### src/rtl/dmem_bus_pkg.sv
// Shared types and defaults for the data-memory APB bridge and its address decoder.
package dmem_bus_pkg;

  // Bridge transfer phases; DONE is the single cycle in which the core commits.
  typedef enum logic [1:0] {
    IDLE   = 2'd0,
    SETUP  = 2'd1,
    ACCESS = 2'd2,
    DONE   = 2'd3
  } bus_state_e;

  localparam logic [31:0] DEFAULT_BASE_ADDR = 32'h1000_0000;
  localparam logic [31:0] SLAVE_WINDOW      = 32'h0000_1000;

  // Upper bound on slave count; the request struct carries a select vector this wide.
  localparam int MAX_SLAVES = 16;

  // Request captured when leaving IDLE and held stable for the whole APB transfer.
  typedef struct packed {
    logic [31:0]           addr;
    logic [31:0]           wdata;
    logic [3:0]            strb;
    logic                  write;
    logic [MAX_SLAVES-1:0] sel;
  } bus_req_t;

endpackage

### src/rtl/apb_addr_decode.sv
// Combinational address decoder: one 4 KB window per slave starting at BASE_ADDR.
// Also used by the instruction-fetch path, so it carries no state.
module apb_addr_decode
  import dmem_bus_pkg::*;
#(
  parameter logic [31:0] BASE_ADDR  = DEFAULT_BASE_ADDR,
  parameter int          NUM_SLAVES = 4
) (
  input  logic [31:0]           addr,
  output logic [NUM_SLAVES-1:0] sel,
  output logic                  hit
);

  localparam int PAGE_LSB = $clog2(SLAVE_WINDOW);
  localparam int PAGE_W   = 32 - PAGE_LSB;
  localparam logic [PAGE_W-1:0] BASE_PAGE = BASE_ADDR[31:PAGE_LSB];

  logic [PAGE_W-1:0]   page;
  logic [PAGE_LSB-1:0] unused_offset;

  assign page          = addr[31:PAGE_LSB];
  assign unused_offset = addr[PAGE_LSB-1:0];

  // Compare the page number against each slave's page; at most one can match.
  always_comb begin
    sel = '0;
    for (int n = 0; n < NUM_SLAVES; n++) begin
      if (page == BASE_PAGE + PAGE_W'(n)) begin
        sel[n] = 1'b1;
      end
    end
    hit = |sel;
  end

endmodule

### src/rtl/dmem_apb_bridge.sv
// Load/store unit to APB3 bridge: stalls the single-cycle core while one transfer
// runs, then presents word-aligned read data and an error pulse in DONE.
module dmem_apb_bridge
  import dmem_bus_pkg::*;
#(
  parameter logic [31:0] BASE_ADDR   = DEFAULT_BASE_ADDR,
  parameter int          NUM_SLAVES  = 4,
  parameter int          TIMEOUT_CYC = 16
) (
  input  logic                  clk,
  input  logic                  reset,
  input  logic                  is_load,
  input  logic                  is_store,
  input  logic [31:0]           dAddr,
  input  logic [31:0]           dWdata,
  input  logic [3:0]            wstrb,
  output logic [31:0]           dRdata,
  output logic                  stall,
  output logic                  bus_err,
  output logic [31:0]           PADDR,
  output logic [NUM_SLAVES-1:0] PSEL,
  output logic                  PENABLE,
  output logic                  PWRITE,
  output logic [31:0]           PWDATA,
  output logic [3:0]            PSTRB,
  input  logic [31:0]           PRDATA,
  input  logic                  PREADY,
  input  logic                  PSLVERR
);

  localparam int              CNT_W    = $clog2(TIMEOUT_CYC + 1);
  localparam logic [CNT_W-1:0] CNT_LAST = CNT_W'(TIMEOUT_CYC - 1);

  bus_state_e        state_q, state_d;
  bus_req_t          req_q, req_d;
  logic [31:0]       rdata_q, rdata_d;
  logic              err_q, err_d;
  logic [CNT_W-1:0]  cnt_q, cnt_d;

  logic                  req;
  logic [NUM_SLAVES-1:0] dec_sel;
  logic                  dec_hit;

  assign req = is_load | is_store;

  apb_addr_decode #(
    .BASE_ADDR  (BASE_ADDR),
    .NUM_SLAVES (NUM_SLAVES)
  ) u_decode (
    .addr (dAddr),
    .sel  (dec_sel),
    .hit  (dec_hit)
  );

  // Select bits above NUM_SLAVES are always zero and never reach PSEL.
  if (NUM_SLAVES < MAX_SLAVES) begin : g_sel_hi
    logic unused_sel_hi;
    assign unused_sel_hi = ^req_q.sel[MAX_SLAVES-1:NUM_SLAVES];
  end

  // State register: every flop of the bridge, cleared by synchronous reset.
  always_ff @(posedge clk) begin
    if (reset) begin
      state_q <= IDLE;
      req_q   <= '0;
      rdata_q <= '0;
      err_q   <= 1'b0;
      cnt_q   <= '0;
    end else begin
      state_q <= state_d;
      req_q   <= req_d;
      rdata_q <= rdata_d;
      err_q   <= err_d;
      cnt_q   <= cnt_d;
    end
  end

  // Next-state logic: capture the request, run SETUP/ACCESS, and record the outcome.
  always_comb begin
    state_d = state_q;
    req_d   = req_q;
    rdata_d = rdata_q;
    err_d   = err_q;
    cnt_d   = cnt_q;
    case (state_q)
      IDLE: begin
        if (req) begin
          req_d.addr  = {dAddr[31:2], 2'b00};
          req_d.wdata = dWdata;
          req_d.strb  = wstrb;
          req_d.write = is_store;
          req_d.sel   = MAX_SLAVES'(dec_sel);
          cnt_d       = '0;
          if (dec_hit) begin
            err_d   = 1'b0;
            state_d = SETUP;
          end else begin
            err_d   = 1'b1;
            rdata_d = '0;
            state_d = DONE;
          end
        end
      end
      SETUP: begin
        cnt_d   = '0;
        state_d = ACCESS;
      end
      ACCESS: begin
        if (PREADY) begin
          if (!req_q.write) begin
            rdata_d = PRDATA;
          end
          err_d   = PSLVERR;
          state_d = DONE;
        end else if (cnt_q == CNT_LAST) begin
          rdata_d = '0;
          err_d   = 1'b1;
          state_d = DONE;
        end else begin
          cnt_d = cnt_q + 1'b1;
        end
      end
      DONE: begin
        err_d   = 1'b0;
        state_d = IDLE;
      end
      default: begin
        state_d = IDLE;
      end
    endcase
  end

  // Output logic: APB signals come from the held request so they ignore input churn.
  always_comb begin
    stall   = ((state_q == IDLE) && req) || (state_q == SETUP) || (state_q == ACCESS);
    PSEL    = ((state_q == SETUP) || (state_q == ACCESS)) ? req_q.sel[NUM_SLAVES-1:0] : '0;
    PENABLE = (state_q == ACCESS);
    PADDR   = req_q.addr;
    PWRITE  = req_q.write;
    PWDATA  = req_q.wdata;
    PSTRB   = req_q.strb;
    dRdata  = rdata_q;
    bus_err = (state_q == DONE) && err_q;
  end

endmodule

### config.mk
export PLATFORM = ihp-sg13g2
export DESIGN_NAME = dmem_apb_bridge
export DESIGN_NICKNAME = d
export VERILOG_FILES = /design/src/rtl/dmem_bus_pkg.sv /design/src/rtl/apb_addr_decode.sv /design/src/rtl/dmem_apb_bridge.sv
export SDC_FILE = /design/constraint.sdc
export NUM_CORES = 1
export LEC_CHECK = 0
export CORE_MARGIN = 20
export CORE_UTILIZATION = 50
export DETAILED_ROUTE_END_ITERATION = 16
export DONT_BUFFER_PORTS = 1
export PLACE_DENSITY_LB_ADDON = 0.2
export SYNTH_ARGS = -nofsm -noshare
export SYNTH_HDL_FRONTEND = slang
export SYNTH_SLANG_ARGS = --single-unit
### constraint.sdc
create_clock -name clk -period 2.05 [get_ports clk]
set_input_delay 0.1025 -clock clk [delete_from_list [all_inputs] [get_ports clk]]
set_output_delay 0.1025 -clock clk [all_outputs]
set_load 0.01 [all_outputs]
# After elaboration in Yosys (flattened, before gate mapping)
# Cells that the tools add are included.
[word_totals]
regBits = 111
out_inout_bits = 108
inputBits = 106
[classes]
addsub = 1
eq_ne = 14
muxes = 25
n_reduce_logical = 15
bitwise = 1
[op_table]
columns = ["op", "n"]
rows = [
  ["32-bit 2-to-1 mux", 5],
  ["20-bit by 17-bit == test with 1-bit output, second input constant", 4],
  ["32-bit case mux with 2 select lines", 1],
  ["5-bit 2-to-1 mux", 3],
  ["5-bit case mux with 3 select lines", 1],
  ["1-bit 2-to-1 mux", 8],
  ["2-bit 2-to-1 mux", 4],
  ["2-bit inequality test, second input constant", 4],
  ["2-bit case mux with 4 select lines", 1],
  ["3-bit nonzero test", 2],
  ["5-bit by 1-bit adder with 5-bit output, second input constant", 1],
  ["5-bit by 4-bit == test with 1-bit output, second input constant", 1],
  ["5-bit AND reduction", 1],
  ["2-bit == test, second input constant", 2],
  ["4-bit 2-to-1 mux", 1],
  ["2-bit AND reduction", 2],
  ["4-bit AND reduction", 1],
  ["4-bit OR reduction", 1],
  ["1-bit logical OR", 3],
  ["3-bit by 1-bit inequality test with 1-bit output, second input constant", 1],
  ["3-bit inequality test, second input constant", 1],
  ["1-bit case mux with 3 select lines", 1],
  ["3-bit AND reduction", 1],
  ["2-bit by 1-bit == test with 1-bit output, second input constant", 1],
  ["other kinds (4)", 5],
]

# Depth between registers and ports, before layout
# Gate-level depths: netlist of the first run.
[depth]
word_depth = 6
ltp_mapped = 7
mapped_depth_nobuf = 5

# Cells and area by module
# From an unflattened synthesis of the first run, not the netlist that was laid out.
[hier_totals]
hier_cells = 605
hier_area_um2 = 10149.7
[modules_own_cells]
columns = ["mod", "cells_per_inst", "n_inst", "seq_area_each_um2", "area_each_um2"]
rows = [
  ["dmem_apb_bridge", 590, 1, 5437.8, 10004.6],
  ["apb_addr_decode", 15, 1, 0.0, 145.2],
]

# Worst setup path after synthesis of the first run
# OpenSTA, ideal clock, no wires.
[synth_path]
kind = "register -> register"
startpoint = "reg cnt_q[2]"
endpoint = "reg rdata_q[10], in the netlist dRdata[10]"
stages_incl_launch_ff = 7
t_arrival_ps = 984
required_time_ps = 1928
setup_slack_ps = 944
cell_sequence = "dfrbpq_1 -> and4_1 -> a22oi_1 -> a221oi_1 -> buf_8 -> buf_16 -> mux2_1"
[synth_between]
elab_chain_len = 3
[synth_rtl]
columns = ["item", "line_no", "rtl"]
rows = [
  ["start, declared", "dmem_apb_bridge.sv:38", "logic [CNT_W-1:0] cnt_q, cnt_d;"],
  ["start signal, assigned", "dmem_apb_bridge.sv:74", "cnt_q <= cnt_d;"],
  ["5-bit by 4-bit == test with 1-bit output", "dmem_apb_bridge.sv:115", "end else if (cnt_q == CNT_LAST) begin"],
  ["3-bit by 1-bit inequality test with 1-bit output (no source line)", "-", ""],
  ["5-bit AND reduction (no source line)", "-", ""],
  ["end signal, assigned", "dmem_apb_bridge.sv:72", "rdata_q <= rdata_d;"],
  ["end, declared", "dmem_apb_bridge.sv:36", "logic [31:0] rdata_q, rdata_d;"],
]
# Every way passes these cells.
# A chain may end at the register's enable or synchronous reset.

# Worst setup path after layout of the first run
[layout_path]
startpoint = "reg state_q[1]"
endpoint = "reg rdata_q[22], in the netlist dRdata[22]"
[layout_between]
elab_chain_len = 3
word_cells_on_any_way = 9
cone_classes = "eq/ne (5); mux (1); reduce/logical (3)"
[layout_rtl]
columns = ["item", "line_no", "rtl"]
rows = [
  ["start, declared", "dmem_apb_bridge.sv:34", "bus_state_e state_q, state_d;"],
  ["start signal, assigned", "dmem_apb_bridge.sv:70", "state_q <= state_d;"],
  ["2-bit == test / 2-bit zero test (equally long branches)", "dmem_apb_bridge.sv:85", "case (state_q)"],
  ["3-bit inequality test (no source line) (tied with other cells)", "-", ""],
  ["5-bit AND reduction (no source line)", "-", ""],
]
# Several ways; a longest one is shown, not always the timed one.

==> results of run 1 <==
## logic make-up after synthesis
family                 after synthesis  synth area share, %
buffers and inverters              119                 11.5
multiplexers                        34                 6.08
other                                2                0.142
AO/OA/AOI/OAI                       85                 7.70
flip-flops                         111                 53.3
XOR/XNOR                             2                0.284
AND/OR/NAND/NOR                    257                 21.0
## registers in the layout, indices dropped and copies added (netlist names)
register / count
err_q: 1
PADDR: 30
state_q: 2
PWRITE: 1
PSTRB: 4
req_q: 4
PWDATA: 32
dRdata: 32
cnt_q: 5
## critical path: stages, from the launching register on
cell and delay, ps:
dfrbpq_1 230, buf_1 170, or3_2 140, nand2_1 70, a221oi_1 100, buf_1 210, buf_1 260, mux2_1 210
dlygate4sd3_1 370
## through the flow
stage               power (µW)  hold WS [ps]
finish                    5470         -17.8
global route              5630         -11.5
CTS                       5470         -7.72
detailed placement        3510           213
global placement          3500           210
floorplan                 3520           208
## what timing repair did
item,in CTS,in global routing
hold endpoints to repair,96,20
hold buffers,134,22
resized for setup,0,1
setup endpoints to repair,0,8
## Yosys cell counts (all sizes together)
library cell	instances	area share, %
nand2	139	9.9
dfrbpq	111	53
buf	109	11
a21oi	74	6.6
and2	40	3.6
nor2b	36	3.2
mux2	34	6.1
nor2	12	0.89
inv	10	0.53
nor3	8	0.78
o21ai	7	0.62
nand4	6	0.64
nor4	4	0.53
and3	3	0.37
a221oi	2	0.28
a22oi	2	0.21
and4	2	0.28
nand2b	2	0.23
nand3b	2	0.25
or3	2	0.27
xor2	2	0.28
nand3	1	0.089
tiehi	1	0.071
tielo	1	0.071
## power by group
part / internal, µW / switching, µW
Combinational: 312 / 233
Clock: 1170 / 589
Sequential: 3080 / 85.3
Total: 4560 / 907
## layout make-up
type	instances	area, µm²	share of cell area [%]
Clock buffer	17	749	5.55
Clock inverter	1	5.44	0.0403
Inverter	10	54.4	0.403
Multi-Input combinational cell	378	3580	26.5
Sequential cell	111	5440	40.3
Tie cell	113	820	6.08
Timing Repair Buffer	195	2850	21.1
## placed cells by master (no fill, tap or decap)
cell type      Yosys  layout
a21oi_1           74      74
a221oi_1           2       2
a22oi_1            2       2
and2_1            40      40
and3_1             3       3
and4_1             2       2
buf_1             85      37
buf_16             3      16
buf_2              8       1
buf_8             12       2
dfrbpq_1         111     111
dlygate4sd3_1      0     156
inv_1             10      11
mux2_1            32      32
mux2_2             2       2
nand2_1          139     139
nand2b_1           1       1
nand2b_2           1       1
nand3_1            1       1
nand3b_1           2       2
nand4_1            6       6
nor2_1            11      11
nor2_2             1       1
nor2b_1           36      35
nor2b_2            0       1
nor3_1             7       7
nor3_2             1       1
nor4_1             3       3
nor4_2             1       1
o21ai_1            7       7
or3_1              1       1
or3_2              1       1
tiehi              1     111
tielo              1       2
xor2_1             2       2
## per-layer routing
layer / part of all wire [%] / wire length, µm / track usage [%] / up-vias
Metal1: - / - / - / 2319
Metal2: 54 / 12700 / 23.4 / 2139
Metal3: 42 / 9920 / 13.5 / 94
Metal4: 3.2 / 756 / 0.337 / 2
Metal5: 0.0086 / 2 / 0 / -
## final timing paths
path                                                 to  slack [ps]               startpoint
worst min register to register    req_q[0]$_SDFFE_PP0P_         300    req_q[0]$_SDFFE_PP0P_
worst max-delay path            dRdata[22]$_SDFFE_PP0P_         170  state_q[1]$_SDFFE_PP0P_
worst max register to register  dRdata[22]$_SDFFE_PP0P_         170  state_q[1]$_SDFFE_PP0P_
worst min-delay path            dRdata[19]$_SDFFE_PP0P_         -20                    reset
==> flow_summary.ini, run 1 <==
[status]
status = complete, but fails checks
violations = negative hold slack, max-fanout violations

[timing]
worstMarginPinSlew_ps = 336
rsz0062_at_grt = false
slew_viol_final = 0
holdWs_ps = -17.8
maxSlewHeadroom_pct = 86.6
drv_fanout = 1
finalCritPeriodShare_pct = 91.7
setup_slack_ps = 170
fin_setup_tns_ps = 0
maxClockFrequency_mhz = 532
period_minus_slack_ps = 1880
finalSetupViolations = 0
hold_viol = 4
finalClockSkew_ps = 10.0

[logic_synthesis]
syn-cell-area_mm2 = 0.0102
ys_warn_count = 1
ys_seq_elements = 111
yosysSeqAreaShare_pct = 53.3
syn_avg_cell_area_um2 = 16.7
ys_types = 34
synth_cells = 610

[cells_and_area]
finish.utilization_pct = 67.7
nNetsFinal = 932
diodes = 0
drive_gt1_share_pct = 3.27
fillCellCount = 889
fin_area_mm2 = 0.0135
area_growth_syn_to_layout_pct = 32.2
final_cell_count_no_fill = 825

[cts]
cts_tree = built
cts.root.buffer_cell = buf_8
cts_max_level = 4
cts_buffers = 17
clk_path_buf_depth = 2
cts_sinks = 111
clkTransAtPathRegs_ps = 30
clk_latency_ps = 300
post-cts-setup-buffers = 0

[placed_design]
dp_cells = 647
gp_congestion = 0.574
io_buffers = 0
hpwl_mm = 15.4
place_ws_ps = 513
post_dp_cell_area_mm2 = 0.0102

[die]
taps = 0
die_h_um = 183
die_w_um = 183
num_rows = 37
ios = 214
start_util_pct = 51.2
dieArea_mm2 = 0.0334
coreArea_mm2 = 0.0199

[hold_path]
hold_class = in -> reg
holdPathStages = 2

[drt]
vias = 4554
first_pass_iters = 4
detail-route-antenna-nets = 0
drtIter0Drc = 209
avgViaCountPerCell = 5.52
drc = 0
wirelength_mm = 23.4
wire_per_inst_um = 28.3

[global_route]
grt_antenna_before_repair = 0
track_usage_pct = 9.00
grt.overflow.total = 0
grt_max_degree = 66
grt_pass1_vias = 4457
grt_first_pass_wirelength_mm = 33.8

[pwr]
power_density_mw_per_mm2 = 405
leakage_uw = 0.518
ir_drop_uv = 2460

[worst_setup_path]
reg2reg_depth = 8
cp-end-kind = flip-flop
critical_path_class = reg -> reg
critPathRequiredTime_ps = 2230
worst_setup_path_start_kind = flip-flop
crit_fanout = 8
cp_data_arrival_time_ps = 2060

[job]
maxCapViolCount = 0
Note: power is estimated with default switching activity, not from simulation.
==> run 2, diff against run 1 <==
--- a/config.mk
+++ b/config.mk
@@ -6,10 +6,12 @@
 export NUM_CORES = 1
 export LEC_CHECK = 0
 export CORE_MARGIN = 20
-export CORE_UTILIZATION = 50
+export CORE_UTILIZATION = 45
+export CTS_CLUSTER_DIAMETER = 120
 export DETAILED_ROUTE_END_ITERATION = 16
 export DONT_BUFFER_PORTS = 1
 export PLACE_DENSITY_LB_ADDON = 0.2
 export SYNTH_ARGS = -nofsm -noshare
 export SYNTH_HDL_FRONTEND = slang
+export SYNTH_HIERARCHICAL = 1
 export SYNTH_SLANG_ARGS = --single-unit
==> flow_summary.ini, run 2 <==
[cells_and_area]
area_growth_syn_to_layout_pct = 30.0
diodes = 0
final_common_cell = nand2_1
drive_gt1_share_pct = 3.70
nNetsFinal = 917
final_cell_mix = nand2_1 (142), dlygate4sd3_1 (136), dfrbpq_1 (111), tiehi (111), a21oi_1 (81)

[status]
violations = negative hold slack, max-fanout violations
status = complete, but fails checks

[die]
ios = 214
num_rows = 39
start_util_pct = 46.0
coreArea_mm2 = 0.0221
die_h_um = 190
taps = 0
dieArea_mm2 = 0.0362
die_w_um = 190

[worst_setup_path]
worst_setup_path_start_kind = flip-flop
cp_data_arrival_time_ps = 2000
r2r_slack_ps = 220
critical_path_class = reg -> reg
cp-end-kind = flip-flop
critPathRequiredTime_ps = 2230
crit_fanout = 8

[timing]
finalCritPeriodShare_pct = 89.1
fin_setup_tns_ps = 0
finalSetupViolations = 0
hold_viol = 9
maxClockFrequency_mhz = 548
rsz0062_at_grt = false
slew_viol_final = 0
drv_fanout = 1
maxSlewHeadroom_pct = 86.8
worstMarginPinSlew_ps = 330
holdWs_ps = -15.1
period_minus_slack_ps = 1830
finalClockSkew_ps = 2.88

[hold_path]
hold_class = in -> reg

[pwr]
switching_share_pct = 17.0
power.total_uw = 5510
p_int_uw = 4570
leakage_uw = 0.662
ir_drop_uv = 6020
power_density_mw_per_mm2 = 418
pwr-share-comb_pct = 10.2
seq_power_share_pct = 57.7
power_frac_clock_pct = 32.1
switching_power_uw = 937

[cts]
cts_resized = 0
cts_sinks = 111
clk_latency_ps = 300
cts.root.buffer_cell = buf_8
post-cts-setup-buffers = 0
cts_max_level = 4
clk_path_buf_depth = 2
cts_tree = built
holdBufCountCts = 134
clkTransAtPathRegs_ps = 30
cts_buffers = 17

[global_route]
grt.overflow.total = 0
grt_pass1_vias = 4430
grt_max_degree = 62
grt_antenna_before_repair = 0
track_usage_pct = 8.17
grt_first_pass_wirelength_mm = 33.2

[placed_design]
hpwl_mm = 15.5
gp_congestion = 0.572
io_buffers = 0

[logic_synthesis]
synth.area.top_cells = dfrbpq_1 (54%), nand2_1 (10%), a21oi_1 (7.2%)
synth_common_cells = nand2_1 (142), dfrbpq_1 (111), buf_1 (88), a21oi_1 (81), and2_1 (38)
syn_avg_cell_area_um2 = 16.8
ys_types = 33
synth_top_area_share_pct = 53.6
yosysTopAreaCell = dfrbpq_1
ys_seq_elements = 111
syn-cell-area_mm2 = 0.0101
synth_most_common_cell = nand2_1
ys.flop_type = dfrbpq_1
synth_cells = 605
ys_warn_count = 4
yosysSeqAreaShare_pct = 53.6

[drt]
first_pass_iters = 4
wirelength_mm = 22.9
vias = 4413
detail-route-antenna-nets = 0
drc = 0
wire_per_inst_um = 28.3
drtIter0Drc = 185
avgViaCountPerCell = 5.45

[job]
maxCapViolCount = 0
run 2: power by group through the flow:
stage | combinational (µW) | sequential (µW) | clock (µW)
floorplan | 442 | 3150 | 0
global placement | 342 | 3210 | 0
global route | 609 | 3190 | 1870
detailed placement | 352 | 3210 | 0
CTS | 542 | 3180 | 1810
finish | 562 | 3180 | 1770
run 2: cell type report:
cell class                      count  area (µm²)
Clock buffer                       17         749
Multi-Input combinational cell    376        3540
Timing Repair Buffer              182        2590
Inverter                           10        56.2
Fill cell                        1084        8880
Clock inverter                      1        5.44
Tie cell                          113         820
Sequential cell                   111        5440
run 2: stage by stage:
stage               worst slack [ps]  cell area (µm²)  hold slack (ps)  instances  utilization (%)
global placement                 278            10200              209        647             46.0
floorplan                        787            11000              206        716                -
finish                           224            13200            -15.1        810             59.8
global route                     108            13200             7.93        810             59.8
detailed placement               257            10200              212        647             46.0
CTS                              219            13100             1.55        799             59.3
run 2: worst max-delay path, cell delays in order, from the launching register on:
cell and delay, ps:
dfrbpq_1 210, buf_1 170, nand2b_2 130, inv_2 130
nand2_2 100, o21ai_1 160, buf_8 130, buf_2 130
mux2_1 180, dlygate4sd3_1 380
run 2: per-layer routing:
metal | routed length (µm) | up-vias | GRT usage, %
Metal3 | 10200 | 91 | 12.7
Metal5 | 0 | - | 0
Metal2 | 12200 | 2044 | 20.9
Metal4 | 458 | 0 | 0
Metal1 | - | 2278 | -
run 2: cell families after synthesis:
kind of cell	Yosys count	share of synthesized area, %
multiplexers	33	5.93
other	2	0.143
flip-flops	111	53.6
XOR/XNOR	1	0.143
AND/OR/NAND/NOR	253	20.7
buffers and inverters	116	11.4
AO/OA/AOI/OAI	89	8.06
run 2: final timing paths:
check                                             start                      end  depth (start not counted)
worst max-delay path            state_q[1]$_SDFFE_PP0P_   dRdata[1]$_SDFFE_PP0P_                          9
worst min-delay path                              reset  dRdata[12]$_SDFFE_PP0P_                          2
worst max register to register  state_q[1]$_SDFFE_PP0P_   dRdata[1]$_SDFFE_PP0P_                          9
worst min register to register    req_q[3]$_SDFFE_PP0P_    req_q[3]$_SDFFE_PP0P_                          2
==> run 3, diff against run 2 <==
--- a/config.mk
+++ b/config.mk
@@ -5,9 +5,10 @@
 export SDC_FILE = /design/constraint.sdc
 export NUM_CORES = 1
 export LEC_CHECK = 0
-export CORE_MARGIN = 20
+export CORE_MARGIN = 25
 export CORE_UTILIZATION = 45
 export CTS_CLUSTER_DIAMETER = 120
+export CTS_CLUSTER_SIZE = 4
 export DETAILED_ROUTE_END_ITERATION = 16
 export DONT_BUFFER_PORTS = 1
 export PLACE_DENSITY_LB_ADDON = 0.2
==> constraint.sdc (replaced) <==
create_clock -name clk -period 2.2 [get_ports clk]
set_input_delay 0.11 -clock clk [delete_from_list [all_inputs] [get_ports clk]]
set_output_delay 0.11 -clock clk [all_outputs]
set_load 0.01 [all_outputs]
==> flow_summary.ini, run 3 (same netlist as run 2, synthesis figures left out) <==
[status]
status = complete, but fails checks
violations = negative hold slack, max-fanout violations

[die]
start_util_pct = 46.1
die_w_um = 200
num_rows = 39
ios = 214
taps = 0
dieArea_mm2 = 0.0401
die_h_um = 200
coreArea_mm2 = 0.0220

[drt]
first_pass_iters = 5
drc = 0
detail-route-antenna-nets = 0
avgViaCountPerCell = 5.23
vias = 4331
drtIter0Drc = 202
wirelength_mm = 23.3
wire_per_inst_um = 28.2
wl_metal2_mm = 12.7
wl_metal3_mm = 10.2
dr.max_layer_used = Metal4
dr_wl_metal4_um = 454

[placed_design]
place_ws_ps = 302
hpwl_mm = 16.6
io_buffers = 0
gp_congestion = 0.584

[timing]
maxSlewHeadroom_pct = 81.4
fin_setup_tns_ps = 0
rsz0062_at_grt = false
finalClockSkew_ps = 3.81
setup_slack_ps = 173
hold_viol = 18
maxClockFrequency_mhz = 493
worstMarginPinSlew_ps = 465
finalCritPeriodShare_pct = 92.1
slew_viol_final = 0
drv_fanout = 1
finalSetupViolations = 0
holdWs_ps = -40.2
period_minus_slack_ps = 2030

[worst_setup_path]
critical_path_class = in -> reg
crit_fanout = 8
critPathRequiredTime_ps = 2370
cp-end-kind = flip-flop
cp_data_arrival_time_ps = 2200
worst_setup_path_start_kind = primary input

[cts]
clkTransAtPathRegs_ps = 30
cts_resized = 0
clk_path_buf_depth = 2
cts_sinks = 111
clk_latency_ps = 290
cts.root.buffer_cell = buf_8
cts_tree = built
cts_buffers = 17
cts_max_level = 4

[pwr]
ir_drop_uv = 2270
power.total_uw = 5160
leakage_uw = 0.641
power_density_mw_per_mm2 = 380

[cells_and_area]
area_growth_syn_to_layout_pct = 34.0
nNetsFinal = 935
diodes = 0
finish.utilization_pct = 61.8
final_cell_mix = dlygate4sd3_1 (164), nand2_1 (142), dfrbpq_1 (111), tiehi (111), a21oi_1 (81)
drive_gt1_share_pct = 3.99
final_common_cell = dlygate4sd3_1
fillCellCount = 1060

[global_route]
grt_antenna_before_repair = 0
grt_pass1_vias = 4435
grt_first_pass_wirelength_mm = 33.7
grt_max_degree = 104
grt.overflow.total = 0
track_usage_pct = 7.65

[hold_path]
hold_class = in -> reg

[job]
maxCapViolCount = 0
-- run 3: power by group --
part,internal [µW],switching (µW)
clock network,1090,557
logic,332,221
registers,2880,84.3
total,4300,862
-- run 3: path summary, 6_finish.rpt --
check        slack [ps]  cells after the start                       to               startpoint
min                 -40                      2  state_q[1]$_SDFFE_PP0P_                    reset
min reg2reg         300                      2    req_q[0]$_SDFFE_PP0P_    req_q[0]$_SDFFE_PP0P_
max reg2reg         230                      7  PWDATA[30]$_SDFFE_PP0P_  state_q[1]$_SDFFE_PP0P_
max                 170                     10  dRdata[20]$_SDFFE_PP0P_                dAddr[26]
-- run 3: area by class of cell --
type	count	area (µm²)	area share (%)
flip-flops and latches	111	5440	40.0
multi-input cells	376	3540	26.0
repair buffers	200	2990	22.0
tie cells	113	820	6.03
clock buffers	17	749	5.51
inverters	10	56.2	0.414
clock inverters	1	5.44	0.0400
-- run 3: per-stage QoR --
step	cells	area, µm²
2_1_floorplan	716	11000
3_3_place_gp	645	10200
3_5_place_dp	645	10200
4_1_cts	797	13100
5_1_grt	828	13600
6_report	828	13600
-- run 3: metal layers --
metal | vias to the layer above | GRT usage [%]
Metal1 | 2312 | -
Metal2 | 1957 | 19.3
Metal3 | 62 | 11.9
Metal4 | 0 | 0.213
Metal5 | - | 0
-- run 3: worst max-delay path: stages --
cell	delay [ps]
nor4_1	270
nand3_1	310
nor2_1	200
nor2b_1	180
nor4_1	70
o21ai_1	180
buf_8	180
buf_1	130
mux2_1	190
dlygate4sd3_1	390
-- run 3: what timing repair did --
item                      in CTS  in global routing
setup buffers                  0                  0
hold buffers                 134                 30
hold endpoints to repair     101                 30
